==> config.mk <==
export PLATFORM = asap7
export DESIGN_NAME = fir_coef_sram_ctrl
export DESIGN_NICKNAME = d
export VERILOG_FILES = /design/src/rtl/fir_ctrl_pkg.sv /design/src/rtl/fir_coef_sram_ctrl.sv
export SDC_FILE = /design/constraint.sdc
export NUM_CORES = 1
export LEC_CHECK = 0
export BUFFER_PORTS_ARGS = -buffer_cell BUFx2_ASAP7_75t_R
export CAP_MARGIN = 20
export CELL_PAD_IN_SITES_DETAIL_PLACEMENT = 1
export CELL_PAD_IN_SITES_GLOBAL_PLACEMENT = 1
export CORE_MARGIN = 1
export CORE_UTILIZATION = 31
export CORNER = WC
export CTS_CLUSTER_SIZE = 10
export DETAILED_ROUTE_END_ITERATION = 7
export PLACE_DENSITY_LB_ADDON = 0.25
export RECOVER_POWER = 100
export SLEW_MARGIN = 10
export SYNTH_ARGS = -nofsm -noshare
export SYNTH_HDL_FRONTEND = slang
export SYNTH_SLANG_ARGS = --single-unit
==> constraint.sdc <==
# times in ps, capacitances in fF
create_clock -name iClk12M -period 290 [get_ports iClk12M]
set_input_delay 43.5 -clock iClk12M [delete_from_list [all_inputs] [get_ports iClk12M]]
set_output_delay 43.5 -clock iClk12M [all_outputs]
set_load 5 [all_outputs]
==> src/rtl/fir_ctrl_pkg.sv <==
// ----------------------------------------------------------------------------
// fir_ctrl_pkg
// Shared definitions for the FIR coefficient SRAM controller:
//   - default tap count, SRAM address and data widths
//   - controller state encoding (IDLE / READ / DRAIN / WRITE)
//   - SRAM control levels driven when no access is in progress
// ----------------------------------------------------------------------------
package fir_ctrl_pkg;

    // Default geometry of the coefficient store: 10 taps x 16 bits
    localparam int NUM_TAP_DEF = 10;
    localparam int ADDR_W_DEF  = 4;
    localparam int DATA_W_DEF  = 16;

    typedef enum logic [1:0] {
        IDLE  = 2'd0,
        READ  = 2'd1,
        DRAIN = 2'd2,
        WRITE = 2'd3
    } ctrlState_t;

    // SRAM strobes are active-low; "idle" means deselected, not writing.
    // Idle address and write data are all-zero.
    localparam logic RAM_CSN_IDLE = 1'b1;
    localparam logic RAM_WRN_IDLE = 1'b1;

endpackage

==> src/rtl/fir_coef_sram_ctrl.sv <==
// ----------------------------------------------------------------------------
// fir_coef_sram_ctrl
// Sequencer/arbiter for the FIR coefficient single-port SRAM.
// On every iEnSample seen in IDLE it reads all P_NUM_TAP coefficients in
// ascending order and streams them (with tap index) to the MAC. Between
// sweeps it services single-word host writes.
//
// Ports:
//   iClk12M, iRst          clock, synchronous active-high reset
//   iEnSample              sample strobe, starts one sweep
//   iCoefUpdReq/Addr/Data  host write request (level, held until ack)
//   oCoefUpdAck, oUpdErr   one-cycle ack; oUpdErr when address out of range
//   oCsnRam, oWrnRam,
//   oAddrRam, oWtDtRam     SRAM controls (registered)
//   iRdDtRam               SRAM registered read data
//   oCoef, oCoefIdx,
//   oCoefVld, oSweepDone   coefficient stream to the MAC
//   oSmpOvr                strobe dropped because the controller was busy
//   oBusy                  controller not in IDLE
// ----------------------------------------------------------------------------
module fir_coef_sram_ctrl
    import fir_ctrl_pkg::*;
#(
    parameter int P_NUM_TAP = fir_ctrl_pkg::NUM_TAP_DEF,
    parameter int P_ADDR_W  = fir_ctrl_pkg::ADDR_W_DEF,
    parameter int P_DATA_W  = fir_ctrl_pkg::DATA_W_DEF
) (
    input  logic                iClk12M,
    input  logic                iRst,
    input  logic                iEnSample,
    input  logic                iCoefUpdReq,
    input  logic [P_ADDR_W-1:0] iCoefUpdAddr,
    input  logic [P_DATA_W-1:0] iCoefUpdData,
    output logic                oCoefUpdAck,
    output logic                oUpdErr,
    output logic                oCsnRam,
    output logic                oWrnRam,
    output logic [P_ADDR_W-1:0] oAddrRam,
    output logic [P_DATA_W-1:0] oWtDtRam,
    input  logic [P_DATA_W-1:0] iRdDtRam,
    output logic [P_DATA_W-1:0] oCoef,
    output logic [P_ADDR_W-1:0] oCoefIdx,
    output logic                oCoefVld,
    output logic                oSweepDone,
    output logic                oSmpOvr,
    output logic                oBusy
);

    localparam logic [P_ADDR_W-1:0] LAST_TAP  = P_ADDR_W'(P_NUM_TAP - 1);
    localparam logic [P_ADDR_W:0]   NUM_TAP_W = (P_ADDR_W + 1)'(P_NUM_TAP);

    ctrlState_t          state;
    logic [P_ADDR_W-1:0] cnt;
    logic                updAddrOk;

    assign updAddrOk = {1'b0, iCoefUpdAddr} < NUM_TAP_W;

    // Read data is already registered by the SRAM; only gate it so the MAC
    // sees zero outside a valid slot.
    assign oCoef = oCoefVld ? iRdDtRam : '0;

    always_ff @(posedge iClk12M) begin
        if (iRst) begin
            state       <= IDLE;
            cnt         <= '0;
            oCsnRam     <= RAM_CSN_IDLE;
            oWrnRam     <= RAM_WRN_IDLE;
            oAddrRam    <= '0;
            oWtDtRam    <= '0;
            oCoefUpdAck <= 1'b0;
            oUpdErr     <= 1'b0;
            oCoefIdx    <= '0;
            oCoefVld    <= 1'b0;
            oSweepDone  <= 1'b0;
            oSmpOvr     <= 1'b0;
            oBusy       <= 1'b0;
        end else begin
            // Pulses and RAM controls default to their idle levels each
            // cycle; the state branches below override them.
            oCsnRam     <= RAM_CSN_IDLE;
            oWrnRam     <= RAM_WRN_IDLE;
            oAddrRam    <= '0;
            oWtDtRam    <= '0;
            oCoefUpdAck <= 1'b0;
            oUpdErr     <= 1'b0;
            oCoefIdx    <= '0;
            oCoefVld    <= 1'b0;
            oSweepDone  <= 1'b0;
            // Strobes are not queued: anything arriving mid-operation is
            // dropped and flagged one cycle later.
            oSmpOvr     <= iEnSample && (state != IDLE);

            case (state)
                IDLE: begin
                    // Sample strobe wins; a simultaneous write request stays
                    // pending and is taken when the sweep has finished.
                    if (iEnSample) begin
                        state   <= READ;
                        cnt     <= '0;
                        oCsnRam <= 1'b0;
                        oBusy   <= 1'b1;
                    end else if (iCoefUpdReq) begin
                        state       <= WRITE;
                        oBusy       <= 1'b1;
                        oCoefUpdAck <= 1'b1;
                        if (updAddrOk) begin
                            oCsnRam  <= 1'b0;
                            oWrnRam  <= 1'b0;
                            oAddrRam <= iCoefUpdAddr;
                            oWtDtRam <= iCoefUpdData;
                        end else begin
                            oUpdErr <= 1'b1;
                        end
                    end
                end

                READ: begin
                    // Address cnt was on the bus last cycle; its data
                    // appears now, so tag the slot with cnt.
                    oCoefVld <= 1'b1;
                    oCoefIdx <= cnt;
                    if (cnt == LAST_TAP) begin
                        state      <= DRAIN;
                        oSweepDone <= 1'b1;
                    end else begin
                        cnt      <= cnt + 1'b1;
                        oCsnRam  <= 1'b0;
                        oAddrRam <= cnt + 1'b1;
                    end
                end

                // Last coefficient is on the output during this cycle.
                DRAIN: begin
                    state <= IDLE;
                    cnt   <= '0;
                    oBusy <= 1'b0;
                end

                WRITE: begin
                    state <= IDLE;
                    oBusy <= 1'b0;
                end

                default: begin
                    state <= IDLE;
                    cnt   <= '0;
                    oBusy <= 1'b0;
                end
            endcase
        end
    end

endmodule

Yosys cells after proc, flatten, opt, wreduce, memory -nomap -nowiden

Cells that the tools add are included.

Equality and inequality tests: 8
Divide/modulo/power cells: 0
Bitwise gates (word level): 4
Multiplexer cells: 23
Shifts and indexed selects: 0
Multipliers: 0
Add/sub/neg operators: 1
Reductions and logical operators: 13
Magnitude comparators: 1

Operator list:

| kind                                                | number |
|---|---|
| 2-to-1 mux 4 bit                                    | 6 |
| 2-to-1 mux 16 bit                                   | 1 |
| case mux 4 bit (3 select lines)                     | 1 |
| 2-to-1 mux 1 bit                                    | 8 |
| case mux 4 bit (2 select lines)                     | 1 |
| 2-to-1 mux 2 bit                                    | 3 |
| != test 2 bit, second input constant                | 3 |
| case mux 2 bit (3 select lines)                     | 1 |
| OR reduction 5 bit                                  | 1 |
| adder 4 x 1 -> 4 bit, second input constant         | 1 |
| equality test 2 bit, second input constant          | 2 |
| equality test 4 bit, second input constant          | 1 |
| less-than comparator 4 bit, second input constant   | 1 |
| NOT 1 bit                                           | 4 |
| case mux 1 bit (2 select lines)                     | 2 |
| AND reduction 2 bit                                 | 2 |
| nonzero test 2 bit                                  | 2 |
| OR reduction 2 bit                                  | 2 |
| OR reduction 4 bit                                  | 1 |
| != test 3 bit, second input constant                | 1 |
| AND reduction 3 bit                                 | 1 |
| nonzero test 3 bit                                  | 1 |
| OR reduction 3 bit                                  | 1 |
| equality test 2 x 1 -> 1 bit, second input constant | 1 |
| 2 further kinds                                     | 2 |

Register bits after elaboration: 38
Word-level logic and storage cells: 63
Memories: 0
Bits in writable memories: 0
Bits of input ports: 40
ROM bits: 0
Bits in latches: 0
Output and inout port bits: 48

Depth between registers and ports, before layout

Gate-level depths: netlist of the first run.

Depth after elaboration: 5
Mapped depth: 6

Least setup slack after synthesis of the first run

OpenSTA, ideal clock, no wires.

Path type: reg2reg
Start point: register cnt[1]
End point: register cnt[2]
Cell stages (with the launch flop): 6
Path slack: -31.1 ps
Required time: 262.7 ps
Data arrival time: 293.8 ps
Path buffers: 1
Cells stage by stage: DFFHQNx1 INVx2 OR4x1 AOI21x1 AO32x1 BUFx3

Longest elaborated chain between the ends: 3

Ends and longest elaborated chain:

| item                                                                          | RTL line                                             | RTL |
|---|---|---|
| start: declaration                                                            | fir_coef_sram_ctrl.sv:53                             | `logic [P_ADDR_W-1:0] cnt;` |
| start signal: assignment                                                      | fir_coef_sram_ctrl.sv:126                            | `cnt <= cnt + 1'b1;` |
| adder 4 x 1 -> 4 bit / equality test 4 bit (equally long branches)            | fir_coef_sram_ctrl.sv:126, fir_coef_sram_ctrl.sv:122 |  |
| 2-to-1 mux 4 bit / != test 2 bit (equally long branches)                      | --                                                   |  |
| case mux 4 bit (3 select lines) / AND reduction 3 bit (equally long branches) | --                                                   |  |

Several ways; a longest one is shown, not always the timed one. The select of a mux whose other input is x is not followed.
A chain may end at the register's enable or synchronous reset.

Final worst setup path of the first run

Start point: register oCoefVld
End point: output port oCoef[11]

Longest elaborated chain between the ends: 1

Ends and longest elaborated chain:

| item                     | RTL line                  | RTL |
|---|---|---|
| start: declaration       | fir_coef_sram_ctrl.sv:43  | `output logic oCoefVld,` |
| start signal: assignment | fir_coef_sram_ctrl.sv:73  | `oCoefVld <= 1'b0;` |
| start signal: assignment | fir_coef_sram_ctrl.sv:87  | `oCoefVld <= 1'b0;` |
| start signal: assignment | fir_coef_sram_ctrl.sv:120 | `oCoefVld <= 1'b1;` |
| 2-to-1 mux 16 bit        | fir_coef_sram_ctrl.sv:60  | `assign oCoef = oCoefVld ? iRdDtRam : '0;` |
| end: declaration         | fir_coef_sram_ctrl.sv:41  | `output logic [P_DATA_W-1:0] oCoef,` |

No other way between the ends.

==> results.yml, run 1 <==
outcome:
  status: "finished with violations"
  violations: "negative setup slack"
clock_network:
  cts_root_buffer: "BUFx2"
  numCtsBuffers: 5
  ctsHtreeMaxLevel: 2
  clock_sinks: 38
  cts_tree: "done"
  path_clk_slew_ps: 55
  clock_path_buffers: 2
  insertion_delay_ps: 79
sta:
  worst_slew_pin_slew_ps: 104
  maxSlewViolCount: 0
  fmax_mhz: 3040
  hold_viol: 0
  layout_setup_ws_ps: -39.0
  slew_headroom_pct: 67.6
  totalNegativeSetupSlack_ps: -885
  post-route-period-util_pct: 113
  skew_ps: 9.49
  period_needed_ps: 329
  finalSetupViolCount: 48
  rsz0062_at_grt: "true"
die:
  start_util_pct: 32.2
  ioPinCount: 88
  die_height_um: 10.7
  coreArea_um2: 72.3
  row_count: 31
  die-area_um2: 114
  die_x_um: 10.7
routing:
  ant_nets: 0
  post_drt_via_cell_ratio: 5.27
  drcViolationCount: 0
  first_pass_iters: 2
  first_iter_violations: 60
  routed_wl_um: 577
  wl_per_cell_um: 1.53
  vias: 1992
logic_synthesis:
  syn_area_um2: 23.3
  synth_fp_nets: 223
  synth-compound-area-share_pct: 11.5
  synth_cells: 183
  synth.top_cell.area_share_pct: 47.6
  synthAdderAreaFrac_pct: 0
  synthXorXnorAreaFrac_pct: 0.689
  yosys.area.top_type: "DFFHQNx1"
  yosysWarnings: 1
  synth_area_per_cell_um2: 0.127
  synth_simple_gate_area_share_pct: 26.5
  seq_area_frac_synth_pct: 47.6
  ys_types: 27
  ys_seq_elements: 38
  yosys-top-cells-area: "DFFHQNx1 (48%), AND2x2 (9.8%), AND3x1 (8.3%)"
  synth_comb_area_leader: "simple AND/OR/NAND/NOR gates"
place:
  port-buffer-count: 87
  dp_hpwl_um: 449
  dp_cells: 345
  placed_cell_area_um2: 32.2
  gp_congestion: 0.489
flow_run:
  maxCapViolCount: 0
worst_setup_path:
  critPathCaptureType: "output pin"
  cp_num_buf_inv: 2
  cp.arrival_ps: 286
  crit_fanout: 17
  start_kind: "flop"
  required_ps: 247
  critPathTopFamily: "flip-flops"
  crit_chain: "INVx3, AND2x2, BUFx4f"
  cp_slowest_cell: "DFFHQNx1"
  max_stage_delay_ps: 96
  critPathKind: "flop to output pin"
pwr:
  finalPower_mw: 0.254
  cellLeakagePower_nw: 517
  p_per_area_mw_per_mm2: 7140
  vdd_drop_max_v: 0.00189
global_route:
  grt_pass1_vias: 2003
  track_usage_pct: 6.26
  grt_max_degree: 20
  gr-total-overflow: 0
  grt_first_pass_wirelength_um: 896
final_layout:
  final_core_util_pct: 49.3
  layout.nets: 355
  multi_input_area_um2: 9.13
  layout.cells.non_filler: 378
  final_area_um2: 35.6
  diodes: 0
  drive_gt1_share_pct: 59.5
  register_area_um2: 11.1
  fillers: 543
  area_growth_pct: 53.0
hold_path:
  hold_path.class: "input pin to flop"
cell families (layout without fill, tap and decap cells):
logic type	count (synthesis)	count (layout)
simple gates	66	66
buf+inv	55	188
flops	38	38
compound gates	23	23
xor+xnor	1	1
cells in the mapped netlist (all sizes together):
cell and count:
AND4 3, AO21 3, AND2 28, AND3 22, AOI21 3, OR3 2, BUF 11, XNOR2 1
INV 44, AOI211 1, OR4 1, NOR2 5, AO211 1, AND5 2, DFFHQN 38, NAND2 3
AO32 5, OA21 7, OA211 1, OAI21 2
state kept, by name (all words and copies together) (netlist names), 2 cells and up:
register,cells
cnt,4
state,2
oCoefIdx,4
oAddrRam,4
oWtDtRam,16
worst register-to-register path, stage by stage (launching register included):
cell	delay (ps)
DFFHQNx1	97
BUFx2	39
INVx1	35
BUFx4f	40
AOI21x1	18
AOI21x1	29
AO32x1	41
layout make-up:
cell class | count | area share, %
inverters | 44 | 5.65
repair buffers | 136 | 30.4
well taps | 62 | 5.08
flip-flops and latches | 38 | 31.1
multi-input cells | 90 | 25.6
clock buffers | 8 | 2.13
layout by cell type, fill, tap and decap left out, types with 3 or more instances in the layout:
master	Yosys	routed
AND2x2	26	24
AND2x4	2	4
AND3x1	22	21
AND4x1	3	3
AO21x1	3	3
AO32x1	5	5
AOI21x1	3	3
BUFx2	3	117
BUFx3	4	7
BUFx4f	0	18
DFFHQNx1	38	38
INVx1	40	40
NOR2x1	5	5
OA21x2	7	7
path summary, 6_finish.rpt:
check	start	to	slack, ps	depth (start not counted)
worst max-delay path	oCoefVld	oCoef[11]	-39	3
worst min-delay path	iCoefUpdData[11]	oWtDtRam[11]	8	3
worst max register to register	state[0]	cnt[3]	-28	6
worst min register to register	oBusy	oBusy	101	2
stage by stage:
step	hold WS, ps	setup slack, ps
final	8.02	-39.0
after global routing	1.68	-56.7
after floorplan	38.4	-31.1
after global placement	73.3	-3.54
after CTS	1.33	-43.9
after detailed placement	73.6	-4.50
where the power goes:
group / switching [mW] / internal (mW)
clock network: 0.0385 / 0.0325
registers: 0.00178 / 0.126
logic: 0.0272 / 0.0281
routing by layer:
| metal | vias to the layer above | track usage, % | wire length, µm |
|---|---|---|---|
| M7 | - | 0 | 0 |
| M6 | 0 | 0 | 0 |
| M5 | 0 | 3.64 | 54 |
| M4 | 64 | 2.85 | 52 |
| M3 | 120 | 12.4 | 267 |
| M2 | 977 | 11.9 | 203 |
| M1 | 831 | - | - |
repair_timing:
item                                    4_1_cts  5_1_grt
setup buffers                                 3        4
hold endpoints to repair                     18        1
gates resized for setup                      40        4
hold buffers                                 17        1
cloned                                        0        0
pin swaps                                     6        7
endpoints found under the setup margin       30       28
(Power assumes the default switching activity.)
==> inputs of run 2 (changes only) <==
--- a/config.mk
+++ b/config.mk
@@ -16,6 +16,7 @@
 export DETAILED_ROUTE_END_ITERATION = 7
 export PLACE_DENSITY_LB_ADDON = 0.25
 export RECOVER_POWER = 100
+export SKIP_CTS_REPAIR_TIMING = 1
 export SLEW_MARGIN = 10
 export SYNTH_ARGS = -nofsm -noshare
 export SYNTH_HDL_FRONTEND = slang
==> run 2 against run 1 <==
  * The flow still finishes with violations (negative setup slack)
  * Critical path depth unchanged
  * Sequential power about the same
  * Core utilization increased by 1.3 points
  * Clock skew decreased by 0.78 ps
  * Worst hold slack got worse by 0.15 ps
  * Clock power about the same
  * Non-clock buffer count increased by 2
  * Sequential share of layout area decreased by 0.77 points
  * Global-route usage decreased by 0.42 points
  * Largest cell class is now non-clock buffers
==> results.yml, run 2 (synthesis gave the netlist of run 1 again) <==
routing:
  first_iter_violations: 44
  ant_nets: 0
  routed_wl_um: 589
  wl_per_cell_um: 1.55
  drcViolationCount: 0
  post_drt_via_cell_ratio: 5.24
  vias: 1996
  first_pass_iters: 3
sta:
  period_needed_ps: 335
  hold_viol: 0
  skew_ps: 8.71
  layout_setup_ws_ps: -45.4
  finalSetupViolCount: 40
  maxSlewViolCount: 0
  rsz0062_at_grt: "true"
  worst_slew_pin_slew_ps: 104
  post-route-period-util_pct: 116
  slew_headroom_pct: 67.6
  fmax_mhz: 2980
place:
  placed_cell_area_um2: 32.2
  dp_cells: 345
  gp_congestion: 0.489
  dp_hpwl_um: 449
  port-buffer-count: 87
worst_setup_path:
  critPathCaptureType: "output pin"
  crit_chain: "INVx2, AND2x2, BUFx6f"
  cp_num_buf_inv: 2
  critPathKind: "flop to output pin"
  cp.arrival_ps: 292
  required_ps: 247
  max_stage_delay_ps: 107
  cp_slowest_cell: "DFFHQNx1"
  crit_fanout: 8
  critPathTopFamily: "flip-flops"
  start_kind: "flop"
global_route:
  busiest_layer: "M2"
  use_m4_pct: 2.99
  grt.m2_usage_pct: 11.5
  gr-total-overflow: 0
  grt_first_pass_wirelength_um: 835
  track_usage_pct: 5.84
  m3_usage_pct: 11.0
  grt_pass1_vias: 1890
  grt_max_degree: 20
die:
  row_count: 31
  die-area_um2: 114
  die_x_um: 10.7
  die_height_um: 10.7
  start_util_pct: 32.2
  ioPinCount: 88
  coreArea_um2: 72.3
clock_network:
  clock_path_buffers: 2
  clock_sinks: 38
  insertion_delay_ps: 78
  cts_tree: "done"
  numCtsBuffers: 5
  cts_root_buffer: "BUFx2"
  ctsHtreeMaxLevel: 2
  path_clk_slew_ps: 54
final_layout:
  multi_input_area_um2: 9.30
  fillers: 552
  final_core_util_pct: 50.5
  final_common_cell: "BUFx2"
  area_growth_pct: 56.9
  regMostFlops: "oWtDtRam"
  drive_gt1_share_pct: 60.5
  final_area_um2: 36.5
  diodes: 0
  register_area_um2: 11.1
  layout.nets: 358
  final_cell_mix: "BUFx2 (117), INVx1 (39), DFFHQNx1 (38), AND2x2 (24), AND3x1 (21)"
  largest_reg_flops: 16
  layout.cells.non_filler: 381
hold_path:
  hold_path.class: "input pin to flop"
outcome:
  status: "finished with violations"
  violations: "negative setup slack"
pwr:
  p_per_area_mw_per_mm2: 7040
  vdd_drop_max_v: 0.00193
  cellLeakagePower_nw: 556
flow_run:
  maxCapViolCount: 0
[run 2: cell types whose count changed in the layout (fill, tap and decap cells not counted), sizes merged]
cell  change
BUF       +2
INV       +1
[run 2: power breakdown]
part / internal (mW) / total (mW) / switching (mW) / leakage (nW)
combinational: 0.0299 / 0.0582 / 0.0279 / 444
clock: 0.0326 / 0.0711 / 0.0386 / 11.8
sequential: 0.126 / 0.128 / 0.00189 / 99.7
total: 0.188 / 0.257 / 0.0683 / 556
[run 2: worst paths after layout]
kind	startpoint	to	slack [ps]	cells past startpoint
hold / removal	iCoefUpdData[11]	oWtDtRam[11]	8	3
setup / recovery	oCoefVld	oCoef[10]	-45	3
hold reg to reg	oBusy	oBusy	101	2
setup reg to reg	state[1]	oAddrRam[3]	-9	4
[run 2: metal layers]
layer  routed length, µm  share of wire (%)
M6                     0                  0
M5                    49                8.3
M3                   273                 46
M4                    53                9.0
M7                     0                  0
M2                   212                 36
[run 2: area by class of cell]
| class | instances | area share [%] |
|---|---|---|
| inverter | 44 | 5.67 |
| tap | 62 | 4.95 |
| timing repair inverter | 1 | 0.160 |
| sequential | 38 | 30.3 |
| clock buffer | 8 | 2.08 |
| multi-input combinational | 90 | 25.5 |
| timing repair buffer | 138 | 31.3 |
[run 2: worst register-to-register path, delay by kind of cell (launching register included)]
kind            cells  stage delay (ps)
compound gates      2               71
buf+inv             1               49
flops               1              105
simple gates        1               53
[run 2: through the flow]
stage | hold slack (ps) | worst slack [ps] | TNS [ps] | power [mW]
global route | 0.575 | -64.6 | -1287 | 0.265
global placement | 73.3 | -3.54 | -6.93 | 0.181
detailed placement | 73.6 | -4.50 | -19.2 | 0.181
finish | 7.87 | -45.4 | -746 | 0.257
CTS | -21.1 | -90.4 | -1579 | 0.249
floorplan | 38.4 | -31.1 | -63.7 | 0.163
==> inputs of run 3 (changes only) <==
--- a/config.mk
+++ b/config.mk
@@ -5,15 +5,15 @@
 export SDC_FILE = /design/constraint.sdc
 export NUM_CORES = 1
 export LEC_CHECK = 0
-export BUFFER_PORTS_ARGS = -buffer_cell BUFx2_ASAP7_75t_R
 export CAP_MARGIN = 20
 export CELL_PAD_IN_SITES_DETAIL_PLACEMENT = 1
 export CELL_PAD_IN_SITES_GLOBAL_PLACEMENT = 1
 export CORE_MARGIN = 1
-export CORE_UTILIZATION = 31
+export CORE_UTILIZATION = 41
 export CORNER = WC
 export CTS_CLUSTER_SIZE = 10
 export DETAILED_ROUTE_END_ITERATION = 7
+export DONT_BUFFER_PORTS = 1
 export PLACE_DENSITY_LB_ADDON = 0.25
 export RECOVER_POWER = 100
 export SKIP_CTS_REPAIR_TIMING = 1
==> run 3 against run 2 <==
  * The run still ends with negative setup slack unresolved
  * Count of clock-buffer cells in the layout shrank 1
  * Sequential share of layout area increased by 5.4 points
  * Clock power increased by 10%
  * Design area decreased by 15%
  * Routed wire length down 2.2%
  * Combinational power shrank 16%
  * Clock skew grew 2.4 ps
  * First-iteration DRC count decreased by 32%
  * Core utilization is 6.4 points higher
  * Flip-flop and latch count unchanged
  * Register-to-register slack worse by 17 ps
  * Worst setup slack improved by 20 ps
==> results.yml, run 3 (synthesis gave the netlist of run 1 again) <==
outcome:
  status: "finished with violations"
  violations: "negative setup slack"
final_layout:
  final_area_um2: 31.1
  multi_input_area_um2: 9.30
  final_core_util_pct: 56.9
  final_common_cell: "BUFx2"
  layout.cells.non_filler: 310
  regMostFlops: "oWtDtRam"
  largest_reg_flops: 16
  layout.nets: 295
  area_growth_pct: 33.6
  diodes: 0
  final_cell_mix: "BUFx2 (68), INVx1 (38), DFFHQNx1 (36), AND2x2 (24), AND3x1 (21)"
  drive_gt1_share_pct: 52.0
  fillers: 396
  register_area_um2: 11.1
place:
  dp_hpwl_um: 401
  dp_cells: 243
  port-buffer-count: 0
  placed_cell_area_um2: 25.2
  dp_slack_ps: -13.1
  gp_congestion: 0.505
global_route:
  grt_pass1_vias: 1539
  gr-total-overflow: 0
  track_usage_pct: 6.52
  grt_max_degree: 20
  grt_first_pass_wirelength_um: 723
worst_setup_path:
  crit_fanout: 5
  critPathKind: "flop to flop"
  required_ps: 346
  cp.arrival_ps: 372
  start_kind: "flop"
  critPathCaptureType: "flop"
  ff2ff_path_depth: 6
clock_network:
  ctsHtreeMaxLevel: 2
  clock_sinks: 38
  path_clk_slew_ps: 60
  insertion_delay_ps: 80
  numCtsBuffers: 5
  cts_tree: "done"
  cts_root_buffer: "BUFx2"
  clock_path_buffers: 2
pwr:
  p_per_area_mw_per_mm2: 8200
  vdd_drop_max_v: 0.00205
  cellLeakagePower_nw: 410
die:
  row_count: 27
  start_util_pct: 42.6
  die-area_um2: 90.9
  ioPinCount: 88
  coreArea_um2: 54.7
  die_x_um: 9.54
  die_height_um: 9.54
sta:
  hold_viol: 0
  layout_setup_ws_ps: -25.5
  post-route-period-util_pct: 109
  rsz0062_at_grt: "true"
  worst_slew_pin_slew_ps: 106
  period_needed_ps: 316
  maxSlewViolCount: 0
  fmax_mhz: 3170
  slew_headroom_pct: 66.7
  skew_ps: 11.1
  finalSetupViolCount: 50
routing:
  wl_m3_um: 272
  first_pass_iters: 3
  ant_nets: 0
  wl_per_cell_um: 1.86
  vias: 1798
  first_iter_violations: 30
  drcViolationCount: 0
  post_drt_via_cell_ratio: 5.80
  wl_m2_um: 185
  dr_wl_m4_um: 58
  routed_wl_um: 576
hold_path:
  hold_path.class: "input pin to flop"
  hold-path-cell-count: 3
flow_run:
  maxCapViolCount: 0
==> run 3: changes by cell type in the layout (fill, tap and decap cells not counted) <==
cell      previous run  this run
BUFx6f              17         8
BUFx3               10         5
DFFHQNx1            38        36
BUFx4f               1         0
INVx3                2         3
INVx1               39        38
DFFHQNx2             0         2
BUFx2              117        68
BUFx10               1         2
==> run 3: worst paths after layout <==
kind / from / end / slack (ps)
worst min register to register: cnt[2] / oCoefIdx[2] / 122
worst min-delay path: iCoefUpdData[10] / oWtDtRam[10] / 6
worst max register to register: state[0] / cnt[3] / -26
worst max-delay path: state[0] / cnt[3] / -26
==> run 3: critical path, cell delays in order, from the launching register on <==
cell and delay (ps):
DFFHQNx1 95, BUFx2 54, INVx5 20, BUFx6f 28, AOI21x1 19, AOI21x1 32
AO32x1 40
==> run 3: metrics by stage <==
| stage | power [mW] | hold WS, ps | TNS [ps] |
|---|---|---|---|
| after floorplan | 0.163 | 38.4 | -63.7 |
| after global placement | 0.167 | 39.0 | -73.3 |
| after detailed placement | 0.168 | 39.5 | -217 |
| after CTS | 0.241 | -58.3 | -1437 |
| after global routing | 0.262 | 1.14 | -1148 |
| final | 0.255 | 5.99 | -655 |
==> run 3: routing by layer <==
layer  part of all wire [%]  track usage [%]
M7                        0                0
M6                        0                0
M5                       10             4.41
M4                       10             4.00
M3                       47             12.5
M2                       32             11.3
==> run 3: area by class of cell <==
class,instances,area share (%)
inverter,44,6.70
timing repair buffer,76,19.9
tap,54,5.06
multi-input combinational,90,29.9
clock inverter,1,0.234
sequential,38,35.7
clock buffer,7,2.48
==> run 3: power breakdown <==
part | internal (mW) | switching, mW | total [mW]
Sequential | 0.126 | 0.00209 | 0.128
Clock | 0.0377 | 0.0409 | 0.0785
Combinational | 0.0226 | 0.0258 | 0.0487
Total | 0.186 | 0.0687 | 0.255
